This run uses the IHP SG13G2 PDK with a modified .lib file. The gates' delay, capacitance and power values were changed, so the results differ from those of the original IHP SG13G2. The other PDK files (.lef, .gds, wire RC) are unchanged.

--- src/rtl/sys_defs.sv ---
// Shared definitions for the completion stage.
// Holds the default datapath widths, the data-memory bus command and size
// encodings, the completion FSM state type and the completion-queue entry.
package sys_defs;

    localparam int SYS_XLEN      = 32;
    localparam int SYS_PRF_IDX_W = 6;
    localparam int SYS_ROB_IDX_W = 5;

    // Data-memory bus commands
    localparam logic [1:0] BUS_NONE  = 2'h0;
    localparam logic [1:0] BUS_LOAD  = 2'h1;
    localparam logic [1:0] BUS_STORE = 2'h2;

    typedef enum logic [1:0] {
        BYTE = 2'h0,
        HALF = 2'h1,
        WORD = 2'h2
    } MEM_SIZE;

    typedef enum logic {
        RUN        = 1'b0,
        STORE_WAIT = 1'b1
    } CMPL_STATE;

    // One execute result waiting to retire
    typedef struct packed {
        logic [SYS_XLEN-1:0]      result;      // ALU result or store address
        logic [SYS_XLEN-1:0]      rs2_value;   // store data
        logic [1:0]               mem_size;
        logic                     wr_mem;
        logic [SYS_PRF_IDX_W-1:0] dest_tag;
        logic [SYS_ROB_IDX_W-1:0] rob_idx;
        logic                     take_branch;
        logic [SYS_XLEN-1:0]      npc;
        logic                     halt;
        logic                     illegal;
    } IC_ENTRY;

endpackage

--- src/rtl/ic_queue.sv ---
// In-order circular FIFO of completion entries.
// Ports: clock/reset (sync, active-high), flush (clears like reset),
//   push/wr_entry (write at tail, ignored when full), pop (advance head,
//   ignored when empty), head_entry (entry at head), empty, full, count.
module ic_queue #(
    parameter int  DEPTH   = 4,
    parameter type entry_t = logic,
    localparam int PTR_W   = $clog2(DEPTH),
    localparam int CNT_W   = $clog2(DEPTH + 1)
) (
    input  logic             clock,
    input  logic             reset,
    input  logic             flush,
    input  logic             push,
    input  entry_t           wr_entry,
    input  logic             pop,
    output entry_t           head_entry,
    output logic             empty,
    output logic             full,
    output logic [CNT_W-1:0] count
);

    entry_t            mem_q [DEPTH];
    logic [PTR_W-1:0]  head_q, tail_q;
    logic [CNT_W-1:0]  count_q;
    logic              do_push, do_pop;

    assign empty      = (count_q == '0);
    assign full       = (count_q == CNT_W'(DEPTH));
    assign count      = count_q;
    assign head_entry = mem_q[head_q];
    assign do_push    = push && !full;
    assign do_pop     = pop && !empty;

    // Pointers wrap naturally because DEPTH is a power of two.
    always_ff @(posedge clock) begin
        if (reset || flush) begin
            head_q  <= '0;
            tail_q  <= '0;
            count_q <= '0;
        end else begin
            if (do_push) tail_q <= tail_q + 1'b1;
            if (do_pop)  head_q <= head_q + 1'b1;
            case ({do_push, do_pop})
                2'b10:   count_q <= count_q + 1'b1;
                2'b01:   count_q <= count_q - 1'b1;
                default: count_q <= count_q;
            endcase
        end
    end

    // Storage needs no reset: validity is tracked by the pointers.
    always_ff @(posedge clock) begin
        if (!(reset || flush) && do_push) mem_q[tail_q] <= wr_entry;
    end

endmodule

--- src/rtl/stage_complete.sv ---
// Completion stage: queues execute results in order and retires one per
// cycle, broadcasting on the CDB, performing stores through a two-state
// handshake with data memory, and marking ROB entries complete.
// Ports: clock/reset (sync, active-high), squash (clears everything),
//   ex_* (execute result in), ic_ready (backpressure out), cdb_* (tag
//   broadcast), rob_* (completion report), st2Dmem_*/Dmem2st_ack (store bus).
// Width parameters must match the sys_defs defaults because the queue entry
// type is defined there.
module stage_complete
    import sys_defs::*;
#(
    parameter int XLEN      = SYS_XLEN,
    parameter int DEPTH     = 4,
    parameter int PRF_IDX_W = SYS_PRF_IDX_W,
    parameter int ROB_IDX_W = SYS_ROB_IDX_W
) (
    input  logic                 clock,
    input  logic                 reset,
    input  logic                 squash,
    input  logic                 ex_valid,
    input  logic [XLEN-1:0]      ex_result,
    input  logic [XLEN-1:0]      ex_rs2_value,
    input  logic [1:0]           ex_mem_size,
    input  logic                 ex_wr_mem,
    input  logic [PRF_IDX_W-1:0] ex_dest_tag,
    input  logic [ROB_IDX_W-1:0] ex_rob_idx,
    input  logic                 ex_take_branch,
    input  logic [XLEN-1:0]      ex_npc,
    input  logic                 ex_halt,
    input  logic                 ex_illegal,
    output logic                 ic_ready,
    output logic                 cdb_valid,
    output logic [PRF_IDX_W-1:0] cdb_tag,
    output logic [XLEN-1:0]      cdb_data,
    output logic                 rob_complete_en,
    output logic [ROB_IDX_W-1:0] rob_complete_idx,
    output logic                 rob_take_branch,
    output logic                 rob_halt,
    output logic                 rob_illegal,
    output logic [1:0]           st2Dmem_command,
    output logic [XLEN-1:0]      st2Dmem_addr,
    output logic [XLEN-1:0]      st2Dmem_data,
    output logic [1:0]           st2Dmem_size,
    input  logic                 Dmem2st_ack
);

    localparam int CNT_W = $clog2(DEPTH + 1);

    IC_ENTRY          wr_entry, head;
    logic             q_empty, q_full, flush, push, pop;
    logic [CNT_W-1:0] q_count;
    CMPL_STATE        state_q, state_d;

    assign flush = reset || squash;
    // Readiness comes only from registered count, so a full queue stays
    // not-ready even in a cycle where it pops.
    assign ic_ready = (q_count < CNT_W'(DEPTH));
    assign push     = ex_valid && ic_ready && !flush;

    always_comb begin
        wr_entry             = '0;
        wr_entry.result      = ex_result;
        wr_entry.rs2_value   = ex_rs2_value;
        wr_entry.mem_size    = ex_mem_size;
        wr_entry.wr_mem      = ex_wr_mem;
        wr_entry.dest_tag    = ex_dest_tag;
        wr_entry.rob_idx     = ex_rob_idx;
        wr_entry.take_branch = ex_take_branch;
        wr_entry.npc         = ex_npc;
        wr_entry.halt        = ex_halt;
        wr_entry.illegal     = ex_illegal;
    end

    ic_queue #(.DEPTH(DEPTH), .entry_t(IC_ENTRY)) u_queue (
        .clock      (clock),
        .reset      (reset),
        .flush      (squash),
        .push       (push),
        .wr_entry   (wr_entry),
        .pop        (pop),
        .head_entry (head),
        .empty      (q_empty),
        .full       (q_full),
        .count      (q_count)
    );

    always_comb begin
        state_d          = state_q;
        pop              = 1'b0;
        cdb_valid        = 1'b0;
        cdb_tag          = '0;
        cdb_data         = '0;
        rob_complete_en  = 1'b0;
        rob_complete_idx = '0;
        rob_take_branch  = 1'b0;
        rob_halt         = 1'b0;
        rob_illegal      = 1'b0;
        st2Dmem_command  = BUS_NONE;
        st2Dmem_addr     = '0;
        st2Dmem_data     = '0;
        st2Dmem_size     = '0;
        if (!q_empty) begin
            if (head.wr_mem) begin
                // Store fields are held from the request cycle until ack.
                st2Dmem_command = BUS_STORE;
                st2Dmem_addr    = head.result;
                st2Dmem_data    = head.rs2_value;
                st2Dmem_size    = head.mem_size;
            end
            case (state_q)
                RUN: begin
                    if (head.wr_mem) begin
                        state_d = STORE_WAIT;
                    end else begin
                        pop       = 1'b1;
                        cdb_valid = (head.dest_tag != '0) && !head.illegal;
                        if (cdb_valid) begin
                            cdb_tag  = head.dest_tag;
                            cdb_data = head.take_branch ? head.npc : head.result;
                        end
                    end
                end
                STORE_WAIT: begin
                    if (Dmem2st_ack) begin
                        pop     = 1'b1;
                        state_d = RUN;
                    end
                end
                default: state_d = RUN;
            endcase
            if (pop) begin
                rob_complete_en  = 1'b1;
                rob_complete_idx = head.rob_idx;
                rob_take_branch  = head.take_branch;
                rob_halt         = head.halt;
                rob_illegal      = head.illegal;
            end
        end
    end

    always_ff @(posedge clock) begin
        if (flush) state_q <= RUN;
        else       state_q <= state_d;
    end

    // Upstream must honour ic_ready; an entry offered while full is lost.
    always @(posedge clock) begin
        if (!flush && ex_valid) assert (!q_full);
    end

endmodule

--- config.mk ---
export PLATFORM = ihp-sg13g2
export DESIGN_NAME = stage_complete
export DESIGN_NICKNAME = d
export VERILOG_FILES = /design/src/rtl/sys_defs.sv /design/src/rtl/ic_queue.sv /design/src/rtl/stage_complete.sv
export SDC_FILE = /design/constraint.sdc
export NUM_CORES = 1
export LEC_CHECK = 0
export BUFFER_PORTS_ARGS = -buffer_cell sg13g2_buf_1
export CAP_MARGIN = 20
export CORE_MARGIN = 24
export CORE_UTILIZATION = 58
export CTS_CLUSTER_DIAMETER = 150
export DETAILED_ROUTE_END_ITERATION = 10
export LIB_FILES = /design/modified/sg13g2_stdcell_typ_1p20V_25C.lib
export PLACE_DENSITY = 0.78
export SYNTH_ARGS = -nofsm -noshare
export SYNTH_HDL_FRONTEND = slang
export SYNTH_SLANG_ARGS = --single-unit
export TNS_END_PERCENT = 5
--- constraint.sdc ---
create_clock -name clock -period 3.3 [get_ports clock]
set_input_delay 0.66 -clock clock [delete_from_list [all_inputs] [get_ports clock]]
set_output_delay 0.66 -clock clock [all_outputs]
set_load 0.05 [all_outputs]
--- ihp-sg13g2_excerpts/config.mk ---
# Excerpt of ihp-sg13g2/config.mk
# A value set with ?= is a default, which the design's own settings replace.
export DONT_USE_CELLS += \
sg13g2_lgcp_1 \
sg13g2_sighold \
sg13g2_slgcp_1 \
sg13g2_dfrbp_2
export MIN_ROUTING_LAYER    ?= Metal2
export MAX_ROUTING_LAYER    ?= Metal5
--- ihp-sg13g2_excerpts/tech.lef ---
# Excerpt of ihp-sg13g2/lef/sg13g2_tech.lef
LAYER Metal2
  TYPE ROUTING ;
  DIRECTION VERTICAL ;
  PITCH 0.48 ;
  WIDTH 0.20 ;
END Metal2
LAYER Metal3
  TYPE ROUTING ;
  DIRECTION HORIZONTAL ;
  PITCH 0.42 ;
  WIDTH 0.20 ;
END Metal3
LAYER Metal4
  TYPE ROUTING ;
  DIRECTION VERTICAL ;
  PITCH 0.48 ;
  WIDTH 0.20 ;
END Metal4
LAYER Metal5
  TYPE ROUTING ;
  DIRECTION HORIZONTAL ;
  PITCH 0.42 ;
  WIDTH 0.20 ;
END Metal5
# Excerpt of ihp-sg13g2/lef/sg13g2_stdcell.lef
SITE CoreSite
  CLASS CORE ;
  SIZE 0.48 BY 3.78 ;
END CoreSite
--- ihp-sg13g2_excerpts/setRC.tcl ---
# Excerpt of ihp-sg13g2/setRC.tcl
# Resistance in kohm and capacitance in pF, per um of wire. Final timing uses extracted values instead.
set_layer_rc -layer Metal2 -resistance 2.53519E-03 -capacitance 1.69121E-04
set_layer_rc -layer Metal3 -resistance 1.54329E-03 -capacitance 1.82832E-04
set_layer_rc -layer Metal4 -resistance 6.31424E-04 -capacitance 1.66454E-04
set_layer_rc -layer Metal5 -resistance 6.84051E-04 -capacitance 8.57431E-05
set_wire_rc -signal -resistance 2.07259E-03 -capacitance 1.73072E-04
set_wire_rc -clock -resistance 2.48603E-03 -capacitance 1.44812E-04
--- ihp-sg13g2_excerpts/modified/cells.lib ---
/* Modified .lib (not the original IHP SG13G2 values) */
/* Excerpt of the modified library that the flow read. Cells: for some kinds of gate, the type with
   the most total area after synthesis (run 1). Some cells of the worst setup path after synthesis
   (run 1) are included. Delay tables are given for some arcs of that path, cut to the rows and
   columns near its slews and loads. Where several tables fit an arc's edges, the slowest sets its
   delay; tables that set no delay on this path are left out. The other tables are samples, cut to
   their first index points. Other cells, attributes and tables are omitted. */
/* /design/modified/sg13g2_stdcell_typ_1p20V_25C.lib (modified) */
library (sg13g2_stdcell_typ_1p20V_25C) {
  delay_model : table_lookup;
  capacitive_load_unit (1,pf);
  leakage_power_unit : "1pW";
  time_unit : "1ns";
  voltage_unit : "1V";
  input_threshold_pct_fall : 50;
  input_threshold_pct_rise : 50;
  nom_voltage : 1.2;
  output_threshold_pct_fall : 50;
  output_threshold_pct_rise : 50;
  slew_lower_threshold_pct_fall : 20;
  slew_lower_threshold_pct_rise : 20;
  slew_upper_threshold_pct_fall : 80;
  slew_upper_threshold_pct_rise : 80;
  power_lut_template (POWER_7x7ds1) {
    variable_1 : input_transition_time;
    variable_2 : total_output_net_capacitance;
  }
  lu_table_template (TIMING_DELAY_7x7ds1) {
    variable_1 : input_net_transition;
    variable_2 : total_output_net_capacitance;
  }
  power_lut_template (passive_POWER_7x1ds1) {
    variable_1 : input_transition_time;
  }
  cell (sg13g2_a21oi_2) {
    area : 14.5152;
    cell_leakage_power : 190.025;
    pin (Y) {
      direction : "output";
      function : "!((A1*A2)+B1)";
    }
    pin (A1) {
      direction : "input";
      capacitance : 0.00441791;
      rise_capacitance : 0.00437616;
      fall_capacitance : 0.00445965;
    }
    pin (A2) {
      direction : "input";
      capacitance : 0.00462101;
      rise_capacitance : 0.00469023;
      fall_capacitance : 0.00455179;
    }
    pin (B1) {
      direction : "input";
      capacitance : 0.00428648;
      rise_capacitance : 0.00439405;
      fall_capacitance : 0.00417891;
    }
  }
  cell (sg13g2_a221oi_1) {
    area : 14.5152;
    pin (Y) {
      direction : "output";
      function : "!((A1*A2)+(B1*B2)+C1)";
      timing () {
        related_pin : "A2";
        timing_sense : negative_unate;
        timing_type : combinational;
        when : "(A1 * B1 * !B2 * !C1)";
        cell_rise (TIMING_DELAY_7x7ds1) {
          index_1 ("0.0186, 0.0966");
          index_2 ("0.001, 0.0234");
          values ( \
            "0.155394, 0.416945", \
            "0.195043, 0.458242" \
          );
        }
      }
    }
    pin (A1) {
      direction : "input";
      capacitance : 0.00225458;
      rise_capacitance : 0.00223535;
      fall_capacitance : 0.00227381;
    }
    pin (A2) {
      direction : "input";
      capacitance : 0.00228188;
      rise_capacitance : 0.00231858;
      fall_capacitance : 0.00224518;
    }
    pin (B1) {
      direction : "input";
      capacitance : 0.00222264;
      rise_capacitance : 0.00221632;
      fall_capacitance : 0.00222897;
    }
    pin (B2) {
      direction : "input";
      capacitance : 0.00229565;
      rise_capacitance : 0.00234479;
      fall_capacitance : 0.00224651;
    }
    pin (C1) {
      direction : "input";
      capacitance : 0.00217048;
      rise_capacitance : 0.00222936;
      fall_capacitance : 0.00211161;
    }
  }
  cell (sg13g2_and2_1) {
    area : 9.072;
    cell_leakage_power : 89.4465;
    pin (X) {
      direction : "output";
      function : "(A*B)";
      timing () {
        related_pin : "A";
        timing_sense : positive_unate;
        timing_type : combinational;
        cell_rise (TIMING_DELAY_7x7ds1) {
          index_1 ("0.174, 0.3294");
          index_2 ("0.039, 0.0648");
          values ( \
            "0.29256, 0.382302", \
            "0.333219, 0.422499" \
          );
        }
      }
    }
    pin (A) {
      direction : "input";
      capacitance : 0.00279682;
      rise_capacitance : 0.00279881;
      fall_capacitance : 0.00279481;
    }
    pin (B) {
      direction : "input";
      capacitance : 0.00278973;
      rise_capacitance : 0.00284845;
      fall_capacitance : 0.00273101;
    }
  }
  cell (sg13g2_buf_1) {
    area : 7.2576;
    cell_leakage_power : 69.4997;
    pin (X) {
      direction : "output";
      function : "A";
      internal_power () {
        related_pin : "A";
        rise_power (POWER_7x7ds1) {
          index_1 ("0.0186, 0.0966, 0.174");
          index_2 ("0.001, 0.0234, 0.039");
          values ( \
            "0.00320008, 0.00342968, 0.00342378", \
            "0.00304811, 0.0032363, 0.00327931", \
            "0.00306938, 0.00320744, 0.00321227" \
          );
        }
      }
    }
    pin (A) {
      direction : "input";
      capacitance : 0.00172018;
      rise_capacitance : 0.00174247;
      fall_capacitance : 0.00169788;
    }
  }
  cell (sg13g2_buf_16) {
    area : 45.36;
    pin (X) {
      direction : "output";
      function : "A";
      timing () {
        related_pin : "A";
        timing_sense : positive_unate;
        timing_type : combinational;
        cell_rise (TIMING_DELAY_7x7ds1) {
          index_1 ("0.0186, 0.0966, 0.174");
          index_2 ("0.001, 0.3744");
          values ( \
            "0.0861932, 0.200111", \
            "0.144159, 0.259915", \
            "0.18176, 0.30062" \
          );
        }
      }
    }
    pin (A) {
      direction : "input";
      capacitance : 0.0129579;
      rise_capacitance : 0.0131752;
      fall_capacitance : 0.0127406;
    }
  }
  cell (sg13g2_buf_2) {
    area : 9.072;
    pin (X) {
      direction : "output";
      function : "A";
      timing () {
        related_pin : "A";
        timing_sense : positive_unate;
        timing_type : combinational;
        cell_rise (TIMING_DELAY_7x7ds1) {
          index_1 ("0.0186, 0.0966");
          index_2 ("0.0468, 0.078");
          values ( \
            "0.194351, 0.261749", \
            "0.253673, 0.320998" \
          );
        }
      }
    }
    pin (A) {
      direction : "input";
      capacitance : 0.00199064;
      rise_capacitance : 0.00202388;
      fall_capacitance : 0.0019574;
    }
  }
  cell (sg13g2_dfrbpq_1) {
    area : 48.9888;
    cell_leakage_power : 403.308;
    pin (Q) {
      direction : "output";
      function : "IQ";
      timing () {
        related_pin : "CLK";
        timing_sense : non_unate;
        timing_type : rising_edge;
        cell_rise (TIMING_DELAY_7x7ds1) {
          index_1 ("0.0186, 0.0966");
          index_2 ("0.001, 0.0234");
          values ( \
            "0.232905, 0.330118", \
            "0.288886, 0.386956" \
          );
        }
      }
    }
    pin (CLK) {
      direction : "input";
      capacitance : 0.00265889;
      rise_capacitance : 0.00285058;
      fall_capacitance : 0.00243526;
      internal_power () {
        rise_power (passive_POWER_7x1ds1) {
          index_1 ("0.0186, 0.0966");
          values ( \
            "0.00706995, 0.00682272" \
          );
        }
      }
    }
    pin (D) {
      direction : "input";
      capacitance : 0.00136284;
      rise_capacitance : 0.00135315;
      fall_capacitance : 0.00137253;
    }
    pin (RESET_B) {
      direction : "input";
      capacitance : 0.00488319;
      rise_capacitance : 0.00489273;
      fall_capacitance : 0.00487524;
    }
    ff (IQ,IQN) {
      clear : "RESET_B'";
      clocked_on : "CLK";
      next_state : "D";
    }
  }
  cell (sg13g2_inv_1) {
    area : 5.4432;
    cell_leakage_power : 54.8128;
    pin (Y) {
      direction : "output";
      function : "!(A)";
      timing () {
        related_pin : "A";
        timing_sense : negative_unate;
        timing_type : combinational;
        cell_rise (TIMING_DELAY_7x7ds1) {
          index_1 ("0.0186, 0.0966, 0.174");
          index_2 ("0.001, 0.0234, 0.039");
          values ( \
            "0.0296132, 0.122252, 0.184517", \
            "0.0573601, 0.183426, 0.248172", \
            "0.0712214, 0.231883, 0.304181" \
          );
        }
      }
    }
    pin (A) {
      direction : "input";
      capacitance : 0.00260938;
      rise_capacitance : 0.00265647;
      fall_capacitance : 0.0025623;
    }
  }
  cell (sg13g2_mux2_1) {
    area : 18.144;
    cell_leakage_power : 270.973;
    pin (X) {
      direction : "output";
      function : "(!S*A0)+(S*A1)";
      internal_power () {
        related_pin : "S";
        rise_power (POWER_7x7ds1) {
          index_1 ("0.0186, 0.0966, 0.174");
          index_2 ("0.001, 0.0234");
          values ( \
            "0.00626297, 0.00652559", \
            "0.00619995, 0.00644924", \
            "0.00617842, 0.00637886" \
          );
        }
      }
    }
    pin (A0) {
      direction : "input";
      capacitance : 0.00266933;
      rise_capacitance : 0.00271009;
      fall_capacitance : 0.00262856;
    }
    pin (A1) {
      direction : "input";
      capacitance : 0.00276923;
      rise_capacitance : 0.00280982;
      fall_capacitance : 0.00272863;
    }
    pin (S) {
      direction : "input";
      capacitance : 0.0048483;
      rise_capacitance : 0.00489273;
      fall_capacitance : 0.00480387;
    }
  }
  cell (sg13g2_mux4_1) {
    area : 38.1024;
    pin (X) {
      direction : "output";
      function : "(A0*(!S0*!S1))+(A1*(S0*!S1))+(A2*(!S0*S1))+(A3*(S0*S1))";
      timing () {
        related_pin : "S0";
        timing_sense : negative_unate;
        timing_type : combinational;
        when : "(A2 * !A3 * S1)";
        cell_fall (TIMING_DELAY_7x7ds1) {
          index_1 ("0.0186, 0.0966");
          index_2 ("0.001, 0.0234");
          values ( \
            "0.24744, 0.350239", \
            "0.297724, 0.400343" \
          );
        }
      }
    }
    pin (A0) {
      direction : "input";
      capacitance : 0.0026711;
      rise_capacitance : 0.00271284;
      fall_capacitance : 0.00262936;
    }
    pin (A1) {
      direction : "input";
      capacitance : 0.00264935;
      rise_capacitance : 0.00268853;
      fall_capacitance : 0.00261018;
    }
    pin (A2) {
      direction : "input";
      capacitance : 0.00266981;
      rise_capacitance : 0.00270989;
      fall_capacitance : 0.00262973;
    }
    pin (A3) {
      direction : "input";
      capacitance : 0.0027291;
      rise_capacitance : 0.00276805;
      fall_capacitance : 0.00269013;
    }
    pin (S0) {
      direction : "input";
      capacitance : 0.00791883;
      rise_capacitance : 0.00943743;
      fall_capacitance : 0.00640022;
    }
    pin (S1) {
      direction : "input";
      capacitance : 0.00481733;
      rise_capacitance : 0.00487037;
      fall_capacitance : 0.00476429;
    }
  }
  cell (sg13g2_nand2_1) {
    area : 7.2576;
    cell_leakage_power : 51.1847;
    pin (Y) {
      direction : "output";
      function : "!(A*B)";
      timing () {
        related_pin : "A";
        timing_sense : negative_unate;
        timing_type : combinational;
        cell_rise (TIMING_DELAY_7x7ds1) {
          index_1 ("0.0186, 0.0966, 0.174");
          index_2 ("0.001, 0.0234, 0.039");
          values ( \
            "0.0331683, 0.126816, 0.18994", \
            "0.0638102, 0.189089, 0.254465", \
            "0.0791018, 0.23843, 0.311614" \
          );
        }
      }
    }
    pin (A) {
      direction : "input";
      capacitance : 0.00282821;
      rise_capacitance : 0.00286909;
      fall_capacitance : 0.00278734;
    }
    pin (B) {
      direction : "input";
      capacitance : 0.00291856;
      rise_capacitance : 0.00303411;
      fall_capacitance : 0.002803;
    }
  }
  cell (sg13g2_nor2b_1) {
    area : 9.072;
    cell_leakage_power : 87.2729;
    pin (Y) {
      direction : "output";
      function : "!(A+!B_N)";
      timing () {
        related_pin : "A";
        timing_sense : negative_unate;
        timing_type : combinational;
        cell_rise (TIMING_DELAY_7x7ds1) {
          index_1 ("0.0186, 0.0966");
          index_2 ("0.001, 0.0234");
          values ( \
            "0.0388542, 0.184897", \
            "0.0640795, 0.223696" \
          );
        }
      }
    }
    pin (A) {
      direction : "input";
      capacitance : 0.00339124;
      rise_capacitance : 0.00347696;
      fall_capacitance : 0.00330551;
    }
    pin (B_N) {
      direction : "input";
      capacitance : 0.00262848;
      rise_capacitance : 0.00266351;
      fall_capacitance : 0.00259346;
    }
  }
  cell (sg13g2_o21ai_1) {
    area : 9.072;
    cell_leakage_power : 127.906;
    pin (Y) {
      direction : "output";
      function : "!((A1+A2)*B1)";
      timing () {
        related_pin : "A1";
        timing_sense : negative_unate;
        timing_type : combinational;
        cell_rise (TIMING_DELAY_7x7ds1) {
          index_1 ("0.0186, 0.0966, 0.174");
          index_2 ("0.001, 0.0234");
          values ( \
            "0.0922413, 0.308605", \
            "0.131581, 0.353324", \
            "0.15716, 0.391596" \
          );
        }
      }
    }
    pin (A1) {
      direction : "input";
      capacitance : 0.00316926;
      rise_capacitance : 0.00325633;
      fall_capacitance : 0.00308218;
    }
    pin (A2) {
      direction : "input";
      capacitance : 0.00314016;
      rise_capacitance : 0.00331589;
      fall_capacitance : 0.00296444;
    }
    pin (B1) {
      direction : "input";
      capacitance : 0.00301705;
      rise_capacitance : 0.00310164;
      fall_capacitance : 0.00293246;
    }
  }
  cell (sg13g2_or2_1) {
    area : 9.072;
    cell_leakage_power : 73.5328;
    pin (X) {
      direction : "output";
      function : "(A+B)";
      timing () {
        related_pin : "A";
        timing_sense : positive_unate;
        timing_type : combinational;
        cell_rise (TIMING_DELAY_7x7ds1) {
          index_1 ("0.0186, 0.0966, 0.174");
          index_2 ("0.001, 0.0234");
          values ( \
            "0.0992054, 0.21532", \
            "0.164614, 0.281649", \
            "0.206795, 0.325361" \
          );
        }
      }
    }
    pin (A) {
      direction : "input";
      capacitance : 0.00232062;
      rise_capacitance : 0.00231174;
      fall_capacitance : 0.0023295;
    }
    pin (B) {
      direction : "input";
      capacitance : 0.00215929;
      rise_capacitance : 0.00220802;
      fall_capacitance : 0.00211055;
    }
  }
  cell (sg13g2_tiehi) {
    area : 7.2576;
    cell_leakage_power : 69.6793;
    pin (L_HI) {
      direction : "output";
      function : "1";
    }
  }
  cell (sg13g2_xnor2_1) {
    area : 14.5152;
    cell_leakage_power : 118.808;
    pin (Y) {
      direction : "output";
      function : "!(A^B)";
      timing () {
        related_pin : "A";
        timing_sense : non_unate;
        timing_type : combinational;
        cell_rise (TIMING_DELAY_7x7ds1) {
          index_1 ("0.0186, 0.0966, 0.174");
          index_2 ("0.001, 0.0234");
          values ( \
            "0.103897, 0.356053", \
            "0.156501, 0.417494", \
            "0.18918, 0.470561" \
          );
        }
      }
    }
    pin (A) {
      direction : "input";
      capacitance : 0.00573423;
      rise_capacitance : 0.00576808;
      fall_capacitance : 0.00570037;
    }
    pin (B) {
      direction : "input";
      capacitance : 0.00519008;
      rise_capacitance : 0.0052118;
      fall_capacitance : 0.00516835;
    }
  }
}
Results with the modified .lib:
Word-level counts from Yosys, hierarchy flattened
Memory sizes are Yosys's and may differ from the RTL's. A register that Yosys moved wholly into a read port is not among the register bits.
Index checks and enable logic that the tools add are counted.
- logic and storage cells: 71
- RAM bits: 452
- bits of input ports: 118
- memories: 1
- register bits: 8
- output and inout port bits: 117
- bitwise operators: 1
- $add $sub $neg: 4
- reduce and logical (&&, ||, !) cells: 14
- order comparisons: 1
- mux-type cells: 43
- eq/ne operators: 3
- memories (name ; words ; width ; read ports ; clocked after Yosys merged registers in ; write ports ; line ; text):
    u_queue.mem_q ; 4 ; 113 ; 1 ; 1 ; 1 ; ic_queue.sv:23 ; entry_t mem_q [DEPTH];
- operators by type and width (operator ; number):
    $mux 32 ; 9
    $mux 6 ; 4
    $mux 1 ; 19
    $mux 2 ; 6
    $mux 5 ; 2
    $logic_and 1x1->1 ; 6
    $pmux 3 s2 ; 1
    $reduce_bool 6->1 ; 1
    $add 2x1->2 const B ; 2
    $logic_not 1->1 ; 4
    $pmux 1 s2 ; 2
    $add 3x1->3 const B ; 1
    $eq 3x3->1 const B ; 1
    $logic_not 3->1 ; 1
    $lt 3x3->1 const B ; 1
    $sub 3x1->3 const B ; 1
    $eq 2x1->1 const B ; 1
    $eq 2x2->1 const B ; 1
    $reduce_bool 2->1 ; 1
    $logic_or 1x1->1 ; 1
    $not 1->1 ; 1

Depth between registers and ports, before layout
Gate-level depths: netlist (run 1).
- depth after elaboration: 7
- gate-level depth with buffers: 8
- gate-level depth less buffers: 4

Cells and area by module
From an unflattened synthesis (run 1), not the netlist that was laid out.
- cell total of the unflattened synthesis: 1482
- area, all modules: 39954.9 um^2
- by module, submodules not included (module ; cells an instance ; area an instance (um^2) ; sequential area each (um^2) ; times used):
    ic_queue ; 1269 ; 37882.9 ; 22583.8 ; 1
    stage_complete ; 213 ; 2072.0 ; 49.0 ; 1

Worst setup path after synthesis (run 1)
OpenSTA, ideal clock, no wires.
- path type: register -> output
- start: register (tool-made name)
- end: output rob_complete_idx[0]
- arrival time: 1.981 ns
- slack: 0.659 ns
- data required time: 2.640 ns
- cell stages (with the launch flop): 8
- path buffers: 4
- path through: dfrbpq_1 -> buf_16 -> buf_16 -> mux4_1 -> a221oi_1 -> buf_4 -> buf_2 -> and2_1
- RTL lines (element ; line ; text):
    end, declared ; stage_complete.sv:36 ; output logic [ROB_IDX_W-1:0] rob_complete_idx,

The excerpt's cells in the synthesized netlist (run 1)
- cells by type (library cell ; number ; area of all instances (um^2)):
    dfrbpq_1 ; 462 ; 22632.8
    mux2_1 ; 453 ; 8219.2
    mux4_1 ; 114 ; 4343.7
    buf_1 ; 136 ; 987.0
    nor2b_1 ; 67 ; 607.8
    nand2_1 ; 68 ; 493.5
    buf_2 ; 51 ; 462.7
    a21oi_2 ; 29 ; 420.9
    buf_16 ; 5 ; 226.8
    and2_1 ; 15 ; 136.1
    inv_1 ; 9 ; 49.0
    o21ai_1 ; 5 ; 45.4
    a221oi_1 ; 2 ; 29.0
    xnor2_1 ; 2 ; 29.0
    or2_1 ; 3 ; 27.2
    tiehi ; 1 ; 7.3
    other types (15) ; 63 ; 918.1
    total ; 1485 ; 39635.6

Slew, load and delay along the worst setup path after synthesis (run 1)
OpenSTA, ideal clock, no wires.
- path type: register -> output
- launch clock arrival: 0.0000 ns
- arc by arc (library cell ; arc ; edges ; slew at the input (ns) ; fanout ; output load (pF) ; cell delay (ns)):
    dfrbpq_1 ; CLK->Q ; rise->rise ; 0.0000 ; 1 ; 0.0132 ; 0.2723
    buf_16 ; A->X ; rise->rise ; 0.0952 ; 3 ; 0.0320 ; 0.1527
    buf_16 ; A->X ; rise->rise ; 0.0392 ; 9 ; 0.0784 ; 0.1252
    mux4_1 ; S0->X ; rise->fall ; 0.0525 ; 3 ; 0.0117 ; 0.3183
    a221oi_1 ; A2->Y ; fall->rise ; 0.0826 ; 1 ; 0.0029 ; 0.2106
    buf_4 ; A->X ; rise->rise ; 0.1690 ; 9 ; 0.0268 ; 0.2498
    buf_2 ; A->X ; rise->rise ; 0.0767 ; 10 ; 0.0759 ; 0.3013
    and2_1 ; A->X ; rise->rise ; 0.2510 ; 1 ; 0.0500 ; 0.3509
- arrival time: 1.9811 ns
- data required time: 2.6400 ns
- slack: 0.6589 ns

Results with the modified .lib:
==> metrics, run 1 <==
status finished with violations; failing checks fanout limit, setup timing; largest net degree at the start of global routing 17; leading area contributor after synthesis dfrbpq_1; Core ar. 0.0671 mm^2; count of input and output buffers 233; die height 309 um; final worst slack -0.165 ns; number of global-route vias before repair 14,300; full die area 0.0957 mm^2; Max Used Layer Metal5; CP endpoint kind output pin; most common flop cell mapped by yosys dfrbpq_1; Cell Area, Placed about 0.044 mm^2; IO Pins 235; total gr overflow 0; Slew headroom 79.5%; Mapped Avg Cell Area 26.7 um^2; clock skew 0.00981 ns; via count 12,900; XOR/XNOR Fraction of Synth Area 0.0732%; GRT Util Overall 9.97%; CTS tree done; Area Overhead vs Synth 22.8%; hold crit path type input pin to flip-flop; Setup crit start kind flip-flop; post-synthesis simple-gate area fraction 3.75%; Compound-Gate Fraction of Synth Area 1.48%; Final Hold Fails 0; H-tree depth 4; Starting Density slightly below 60%; Non-Filler Instances 2,227; total CTS buffers 75; Final period util 105%; Via density around 5.8; # DRC 0; most common library cells after synthesis dfrbpq_1, mux2_1, buf_1; Worst path most repeated cell buf_8; initial drt markers 570; NumNets Final 2,340; mapped cell area 0.0396 mm^2; # clock sinks 462; # rows between 60 and 70; clk slew on worst S/H paths 0.04 ns; Placed Instances 2,134; total power about 0.0097 W; max-fanout violation count 1; max-slew violations 0; largest family of logic cells by synthesized area multiplexers; VDD IR-drop max 7.20 mV; fin crit period 3.46 ns; measured slew at the worst slew-check pin 0.513 ns; post-synth cell types 31; Data arrival, critical path ~2.8 ns; Pwr Density 199 mW/mm^2; Routed WL 73,500 um; diode count 0; dpl hpwl 55,200 um; RePlAce Congestion 0.528; RSZ-0062 raised after global routing yes; design area 0.0487 mm^2; critical-path cell list buf_8, mux4_1, or4_1, o21ai_1, buf_8, buf_16, a21oi_2, buf_8; Metal4 routed WL approximately 600 um; FMAX 289 MHz; first-pass GRT wire length between 100,000 and 150,000 um; CP Class flip-flop to output pin; Skew-Pair Late Insertion Delay 0.61 ns; post-synth top area share 57.1%; Hold Buf Count CTS 0; WL Metal2 40,500 um; top cells by area, synth dfrbpq_1, mux2_1, mux4_1, buf_1, nor2b_1; most numerous cell in the Yosys netlist dfrbpq_1; number of buffers and inverters on the critical path 4; Well Taps 0; Post-Synthesis Cells 1,485; Worst path slowest cell or4_1; max-cap check violation count 0; mux share of post-synthesis cell area 31.7%; static leakage 1630 nW; wire per inst 33.0 um; drt pass-1 iters 4; Yosys reg bits 462; cell family with the largest share of critical-path delay buffers and inverters; final setup violation count 42; root buf cell buf_8; CP max FO 7; die width 309 um; proportion of layout cells with a drive suffix above 1 13.9%; CP required between 2 and 3 ns; Max stage delay on crit path 0.40 ns; Place WS -0.142 ns; sequential fraction of the synthesis area 57.1%; Antenna Violating Nets Remaining 0; Metal3 routed WL 32,400 um; Longest Clk Path Bufs 3; yosys warns 1; hold slack between 0.3 and 0.4 ns; initial antenna violation count 1
## flip-flops by register name (all words and copies together) (netlist names), named ones only
| signal | flops |
|---|---|
| state_q | 1 |
| u_queue.count | 3 |
| u_queue.head_q | 2 |
| u_queue.mem_q | 452 |
| u_queue.tail_q | 2 |
## cell families after synthesis
logic type,after synthesis
XOR/XNOR,2
multiplexers,567
AO/OA/AOI/OAI,45
other,2
flip-flops,462
buffers and inverters,232
AND/OR/NAND/NOR,175
## through the flow
stage | util [%] | setup TNS (ns)
finish | 72.5 | -5.19
global route | 72.5 | -18.72
CTS | 72.2 | -7.17
detailed placement | 65.2 | -0.515
global placement | 65.2 | -0.261
floorplan | - | 0
## final timing paths
| path | start | end | slack, ns | cells past startpoint |
|---|---|---|---|---|
| max | flip-flop | cdb_data[2] | -0.16 | 8 |
| min | ex_npc[17] | u_queue.mem_q[3][19]$_DFFE_PP_ | 0.39 | 2 |
| max reg2reg | flip-flop | u_queue.count[1]$_SDFFE_PP0P_ | 0.71 | 7 |
| min reg2reg | u_queue.mem_q[1][28]$_DFFE_PP_ | u_queue.mem_q[1][28]$_DFFE_PP_ | 0.46 | 1 |
## area by class of cell
class / instances / area, um^2
clock buffer: 81 / 3650
clock inverter: 1 / 7.26
fill: 2598 / 18400
inverter: 9 / 49.0
multi-input combinational: 789 / 14700
sequential: 462 / 22600
tie: 463 / 3360
timing repair buffer: 422 / 4290
## metal layers
layer	GRT usage, %	vias to the layer above
Metal4	0.0942	4
Metal5	0	-
Metal2	24.8	6035
Metal1	-	6737
Metal3	15.9	104
## power by group
part | internal [W] | switching [W]
clock | 0.00198 | 0.00155
combinational | 0.000414 | 0.000442
sequential | 0.00518 | 0.000145
total | 0.00757 | 0.00213
## timing repair
action	CTS	global route
setup endpoints to repair	115	115
endpoints found under the hold margin	0	0
resized for setup	215	63
pin swaps	3	2
setup buffers	10	1
## cell usage in the layout, fill, tap and decap left out, types with 5 or more instances in the layout
| cell type | n |
|---|---|
| nand3_1 | 5 |
| buf_8 | 37 |
| nor2b_1 | 67 |
| buf_2 | 106 |
| mux4_1 | 114 |
| buf_16 | 83 |
| nor2_1 | 7 |
| and2_1 | 15 |
| dfrbpq_1 | 460 |
| nand2_1 | 68 |
| buf_1 | 231 |
| buf_4 | 46 |
| a21oi_2 | 32 |
| o21ai_1 | 5 |
| mux2_1 | 453 |
| tiehi | 462 |
| inv_1 | 9 |
No activity file was read; power rests on OpenSTA's default activity.
==> run 2, diff against run 1 <==
REMOVE_ABC_BUFFERS = 1   (was default)
Results with the modified .lib:
==> run 2 against run 1 <==
Compared with the run above: the run still ends with fanout limit, setup timing unresolved; maximum frequency up 2.7%; register-to-register slack better by 0.08 ns; die area unchanged; worst setup slack better by 0.090 ns; global-route usage down 0.19 points; critical path depth rose by 1; clock skew fell by 0.0058 ns.
==> metrics, run 2 (synthesis gave the netlist of run 1 again) <==
Max stage delay on crit path 0.31 ns (-0.09 ns); fill cell count 2,569 (-1.1%); most frequent cells in the layout tiehi, dfrbpq_1, mux2_1; # rows 68 (unchanged); status finished with violations; Via density 5.75 (-0.58%); clk slew on worst S/H paths 0.04 ns (about the same); final setup violation count 33 (-21%); wire per inst 32.4 um (-1.9%); Setup crit start kind flip-flop; measured slew at the worst slew-check pin 0.482 ns (-0.0309 ns); Place WS -0.110 ns (+0.0323 ns); CTS tree done; Core ar. 0.0671 mm^2 (unchanged); number of buffers and inverters on the critical path 5 (+1); CP required 2.64 ns (about the same); Final period util 102% (-2.7 points); Worst path slowest cell dfrbpq_2; number of global-route vias before repair 14,500 (+1.1%); Starting Density 59.1% (unchanged); proportion of layout cells with a drive suffix above 1 14.7% (+0.82 points); largest net degree at the start of global routing 17 (unchanged); static leakage 1610 nW (-1.3%); Antenna Violating Nets Remaining 0 (unchanged); full die area 0.0957 mm^2 (unchanged); diode count 0 (unchanged); # DRC 0 (unchanged); clock skew 0.00396 ns (-0.00585 ns); die width 309 um (unchanged); max-cap check violation count 0 (unchanged); total gr overflow 0 (unchanged); via count 12,800 (-0.98%); max-slew violations 0 (unchanged); CP max FO 8 (+1); Metal4 routed WL 673 um (+13%); FMAX 296 MHz (+2.7%); Skew-Pair Late Insertion Delay 0.61 ns (about the same); NumNets Final 2,331 (-0.38%); dpl hpwl 53,900 um (-2.3%); RePlAce Congestion 0.525 (-0.70%); commonest non-fill, non-tap cell in the layout tiehi; Worst path most repeated cell buf_8; Final Hold Fails 0 (unchanged); critical-path cell list buf_8, buf_2, mux4_1, or2_1, o21ai_1, buf_8, buf_16, a21oi_1, buf_8; max-fanout violation count 1 (unchanged); root buf cell buf_8; initial drt markers 508 (-11%); Pwr Density 198 mW/mm^2 (-0.93%); Data arrival, critical path 2.71 ns (-0.09 ns); Slew headroom 80.8% (+1.2 points); Well Taps 0 (unchanged); VDD IR-drop max 4.05 mV (-44%); final worst slack -0.0743 ns (+0.0903 ns); Metal3 routed WL 32,500 um (+0.17%); initial antenna violation count 0 (-1); first-pass GRT wire length 108,000 um (-1.2%); fin crit period 3.37 ns (-0.0903 ns); CP Class flip-flop to output pin; cell family with the largest share of critical-path delay buffers and inverters; Routed WL 71,800 um (-2.3%); total CTS buffers 75 (unchanged); die height 309 um (unchanged); hold slack 0.383 ns (-0.00413 ns); # clock sinks 462 (unchanged); IO Pins 235 (unchanged); max FFs per register 452 (unchanged); Max Used Layer Metal5; WL Metal2 38,700 um (-4.5%); drt pass-1 iters 5 (+1); count of input and output buffers 233 (unchanged); CP endpoint kind output pin; Longest Clk Path Bufs 3 (unchanged); Reg with most FFs u_queue.mem_q; H-tree depth 4 (unchanged); hold crit path type input pin to flip-flop; failing checks fanout limit, setup timing; GRT Util Overall 9.77% (-0.19 points); RSZ-0062 raised after global routing yes; Area Overhead vs Synth 23.9%
run 2: metrics by stage:
stage	cells	setup TNS, ns	cell area [um^2]	utilization, %	total power, W
CTS	2218	-2.19	48600	72.4	0.00971
global placement	2126	-0.0406	43700	65.2	0.00616
global route	2218	-9.08	49100	73.2	0.0101
finish	2218	-1.40	49100	73.2	0.00970
floorplan	1723	-2393.10	40700	-	0.00602
detailed placement	2126	-0.157	43700	65.2	0.00619
run 2: timing repair:
item                       in CTS  in global routing
resized for setup             225                108
setup endpoints to repair     115                115
hold buffers                    0                  0
pin swaps                       2                  2
setup buffers                  10                  0
gates cloned                    0                  0
run 2: cell type report:
class	count	area, um^2	share of cell area (%)
inverters	9	49.0	0.0997
tie cells	463	3360	6.84
flip-flops and latches	462	22600	46.1
clock buffers	81	3650	7.44
multi-input cells	789	14700	30.0
repair buffers	413	4690	9.55
clock inverters	1	7.26	0.0148
run 2: path summary, 6_finish.rpt:
path / from / cells after the start / slack (ns) / to
hold reg to reg: u_queue.mem_q[3][70]$_DFFE_PP_ / 1 / 0.46 / u_queue.mem_q[3][70]$_DFFE_PP_
hold / removal: ex_result[2] / 2 / 0.38 / u_queue.mem_q[0][83]$_DFFE_PP_
setup / recovery: flip-flop / 9 / -0.07 / cdb_data[31]
setup reg to reg: u_queue.count[2]$_SDFFE_PP0P_ / 7 / 0.79 / u_queue.mem_q[2][38]$_DFFE_PP_
run 2: power breakdown:
part / switching [W] / internal [W]
logic: 0.000443 / 0.000432
clock network: 0.00152 / 0.00198
registers: 0.000142 / 0.00518
run 2: metal layers:
metal,vias up,global-route usage [%]
Metal1,6703,-
Metal3,99,16.0
Metal5,-,0
Metal4,4,0.0135
Metal2,5948,23.8
==> run 3, diff against run 2 <==
CORE_MARGIN = 18   (was 24)
Results with the modified .lib:
==> run 3 against run 2 <==
Compared with the run above: the run still ends with fanout limit, setup timing unresolved; combinational power shrank 2%; global-route usage increased by 0.75 points; clock skew rose by 0.0026 ns; design area shrank 1.1%; maximum frequency down 1.5%; total power is essentially flat; routed wire length decreased by 1.0%; core utilization shrank 0.79 points; first-iteration DRC count fell by 2.0%; hold slack better by 0.0042 ns; worst setup slack lost 0.053 ns; final cell count down 0.27%; critical path type unchanged; critical endpoint is now cdb_data[25]; largest cell class unchanged.
==> metrics, run 3 (synthesis gave the netlist of run 1 again) <==
measured slew at the worst slew-check pin 0.508 ns (+0.0255 ns); Final Hold Fails 0 (unchanged); commonest non-fill, non-tap cell in the layout tiehi; Max stage delay on crit path 0.38 ns (+0.07 ns); clk slew on worst S/H paths 0.04 ns (about the same); Via density 5.82 (+1.3%); proportion of layout cells with a drive suffix above 1 14.0% (-0.73 points); CP Class flip-flop to output pin; failing checks fanout limit, setup timing; root buf cell buf_8; total power 0.00970 W (about the same); Core ar. 0.0671 mm^2 (unchanged); H-tree depth 4 (unchanged); clock skew 0.00653 ns (+0.00257 ns); final setup violation count 24 (-27%); Slew headroom 79.8% (-1.0 points); VDD IR-drop max 2.29 mV (-43%); Place WS 0.0402 ns (+0.150 ns); # clock sinks 462 (unchanged); total gr overflow 0 (unchanged); # rows 68 (unchanged); total CTS buffers 75 (unchanged); # DRC 0 (unchanged); Routed WL 71,100 um (-1.0%); cell family with the largest share of critical-path delay buffers and inverters; fin crit period 3.43 ns (+0.0531 ns); Antenna Violating Nets Remaining 0 (unchanged); max-fanout violation count 1 (unchanged); NumNets Final 2,325 (-0.26%); die width 297 um (-3.9%); wire per inst 32.1 um (-0.77%); static leakage 1650 nW (+2.4%); initial drt markers 498 (-2.0%); Longest Clk Path Bufs 3 (unchanged); final worst slack -0.127 ns (-0.0531 ns); diode count 0 (unchanged); critical-path cell list buf_8, mux4_1, or4_1, o21ai_1, buf_1, buf_8, buf_16, a21oi_2, buf_8; largest net degree at the start of global routing 17 (unchanged); dpl hpwl 54,300 um (+0.69%); RePlAce Congestion 0.523 (-0.31%); Starting Density 59.1% (unchanged); max FFs per register 452 (unchanged); Pwr Density 200 mW/mm^2 (+1.1%); FMAX 292 MHz (-1.5%); Area Overhead vs Synth 22.6%; CP endpoint kind output pin; CTS tree done; most frequent cells in the layout tiehi, dfrbpq_1, mux2_1; Reg with most FFs u_queue.mem_q; status finished with violations; number of buffers and inverters on the critical path 5 (unchanged); drt pass-1 iters 4 (-1); full die area 0.0885 mm^2 (-7.6%); RSZ-0062 raised after global routing yes; max-slew violations 0 (unchanged); Hold Buf Count CTS 0 (unchanged); Worst path most repeated cell buf_8; die height 297 um (-3.9%); IO Pins 235 (unchanged); Final period util 104% (+1.6 points); Setup crit start kind flip-flop; Data arrival, critical path 2.77 ns (+0.06 ns); CP required 2.64 ns (about the same); hold crit path type input pin to flip-flop; max-cap check violation count 0 (unchanged); initial antenna violation count 0 (unchanged); first-pass GRT wire length 109,000 um (+0.31%); Well Taps 0 (unchanged); count of input and output buffers 233 (unchanged); number of global-route vias before repair 14,400 (-0.28%); Skew-Pair Late Insertion Delay 0.61 ns (about the same); Worst path slowest cell or4_1; via count 12,900 (+1.0%); fill cell count 2,584 (+0.58%); GRT Util Overall 10.5% (+0.75 points); CP max FO 8 (unchanged)
## run 3: through the flow
step	setup TNS, ns	cell area [um^2]	util [%]	cells	hold slack [ns]
floorplan	-2393.10	40700	-	1723	0.434
global placement	0	43700	65.1	2125	0.445
detailed placement	0	43700	65.1	2125	0.448
CTS	-2.12	48300	71.9	2210	0.327
global route	-7.86	48600	72.4	2212	0.325
finish	-1.26	48600	72.4	2212	0.387
## run 3: final timing paths
path                                                      from                        endpoint  cells past startpoint  slack [ns]
worst max-delay path                                 flip-flop                    cdb_data[25]                      9       -0.13
worst min-delay path                           ex_rs2_value[3]  u_queue.mem_q[1][52]$_DFFE_PP_                      2        0.39
worst max register to register   u_queue.count[2]$_SDFFE_PP0P_  u_queue.mem_q[1][20]$_DFFE_PP_                      7        0.80
worst min register to register  u_queue.mem_q[2][38]$_DFFE_PP_  u_queue.mem_q[2][38]$_DFFE_PP_                      1        0.46
## run 3: area by class of cell
type | instances | area, um^2 | area share [%]
tie | 463 | 3360 | 6.92
timing repair buffer | 407 | 4210 | 8.67
clock buffer | 81 | 3650 | 7.52
clock inverter | 1 | 7.26 | 0.0149
multi-input combinational | 789 | 14700 | 30.2
inverter | 9 | 49.0 | 0.101
sequential | 462 | 22600 | 46.6
## run 3: repair_timing
action                                  4_1_cts  5_1_grt
gates resized for setup                     174      100
setup buffers                                 3        2
pin swaps                                     1        1
endpoints found under the setup margin      114      113
## run 3: layer usage
metal   global-route usage (%)  up-vias  wire length, um
Metal1                       -     6722                -
Metal2                    25.5     6055            38000
Metal3                    17.3      107            32200
Metal4                   0.111        0              885
Metal5                       0        -                0
## run 3: power breakdown
part,internal (W),switching (W),total (W)
Sequential,0.00518,0.000145,0.00532
Clock,0.00198,0.00154,0.00352
Combinational,0.000413,0.000443,0.000856
Total,0.00757,0.00213,0.00970
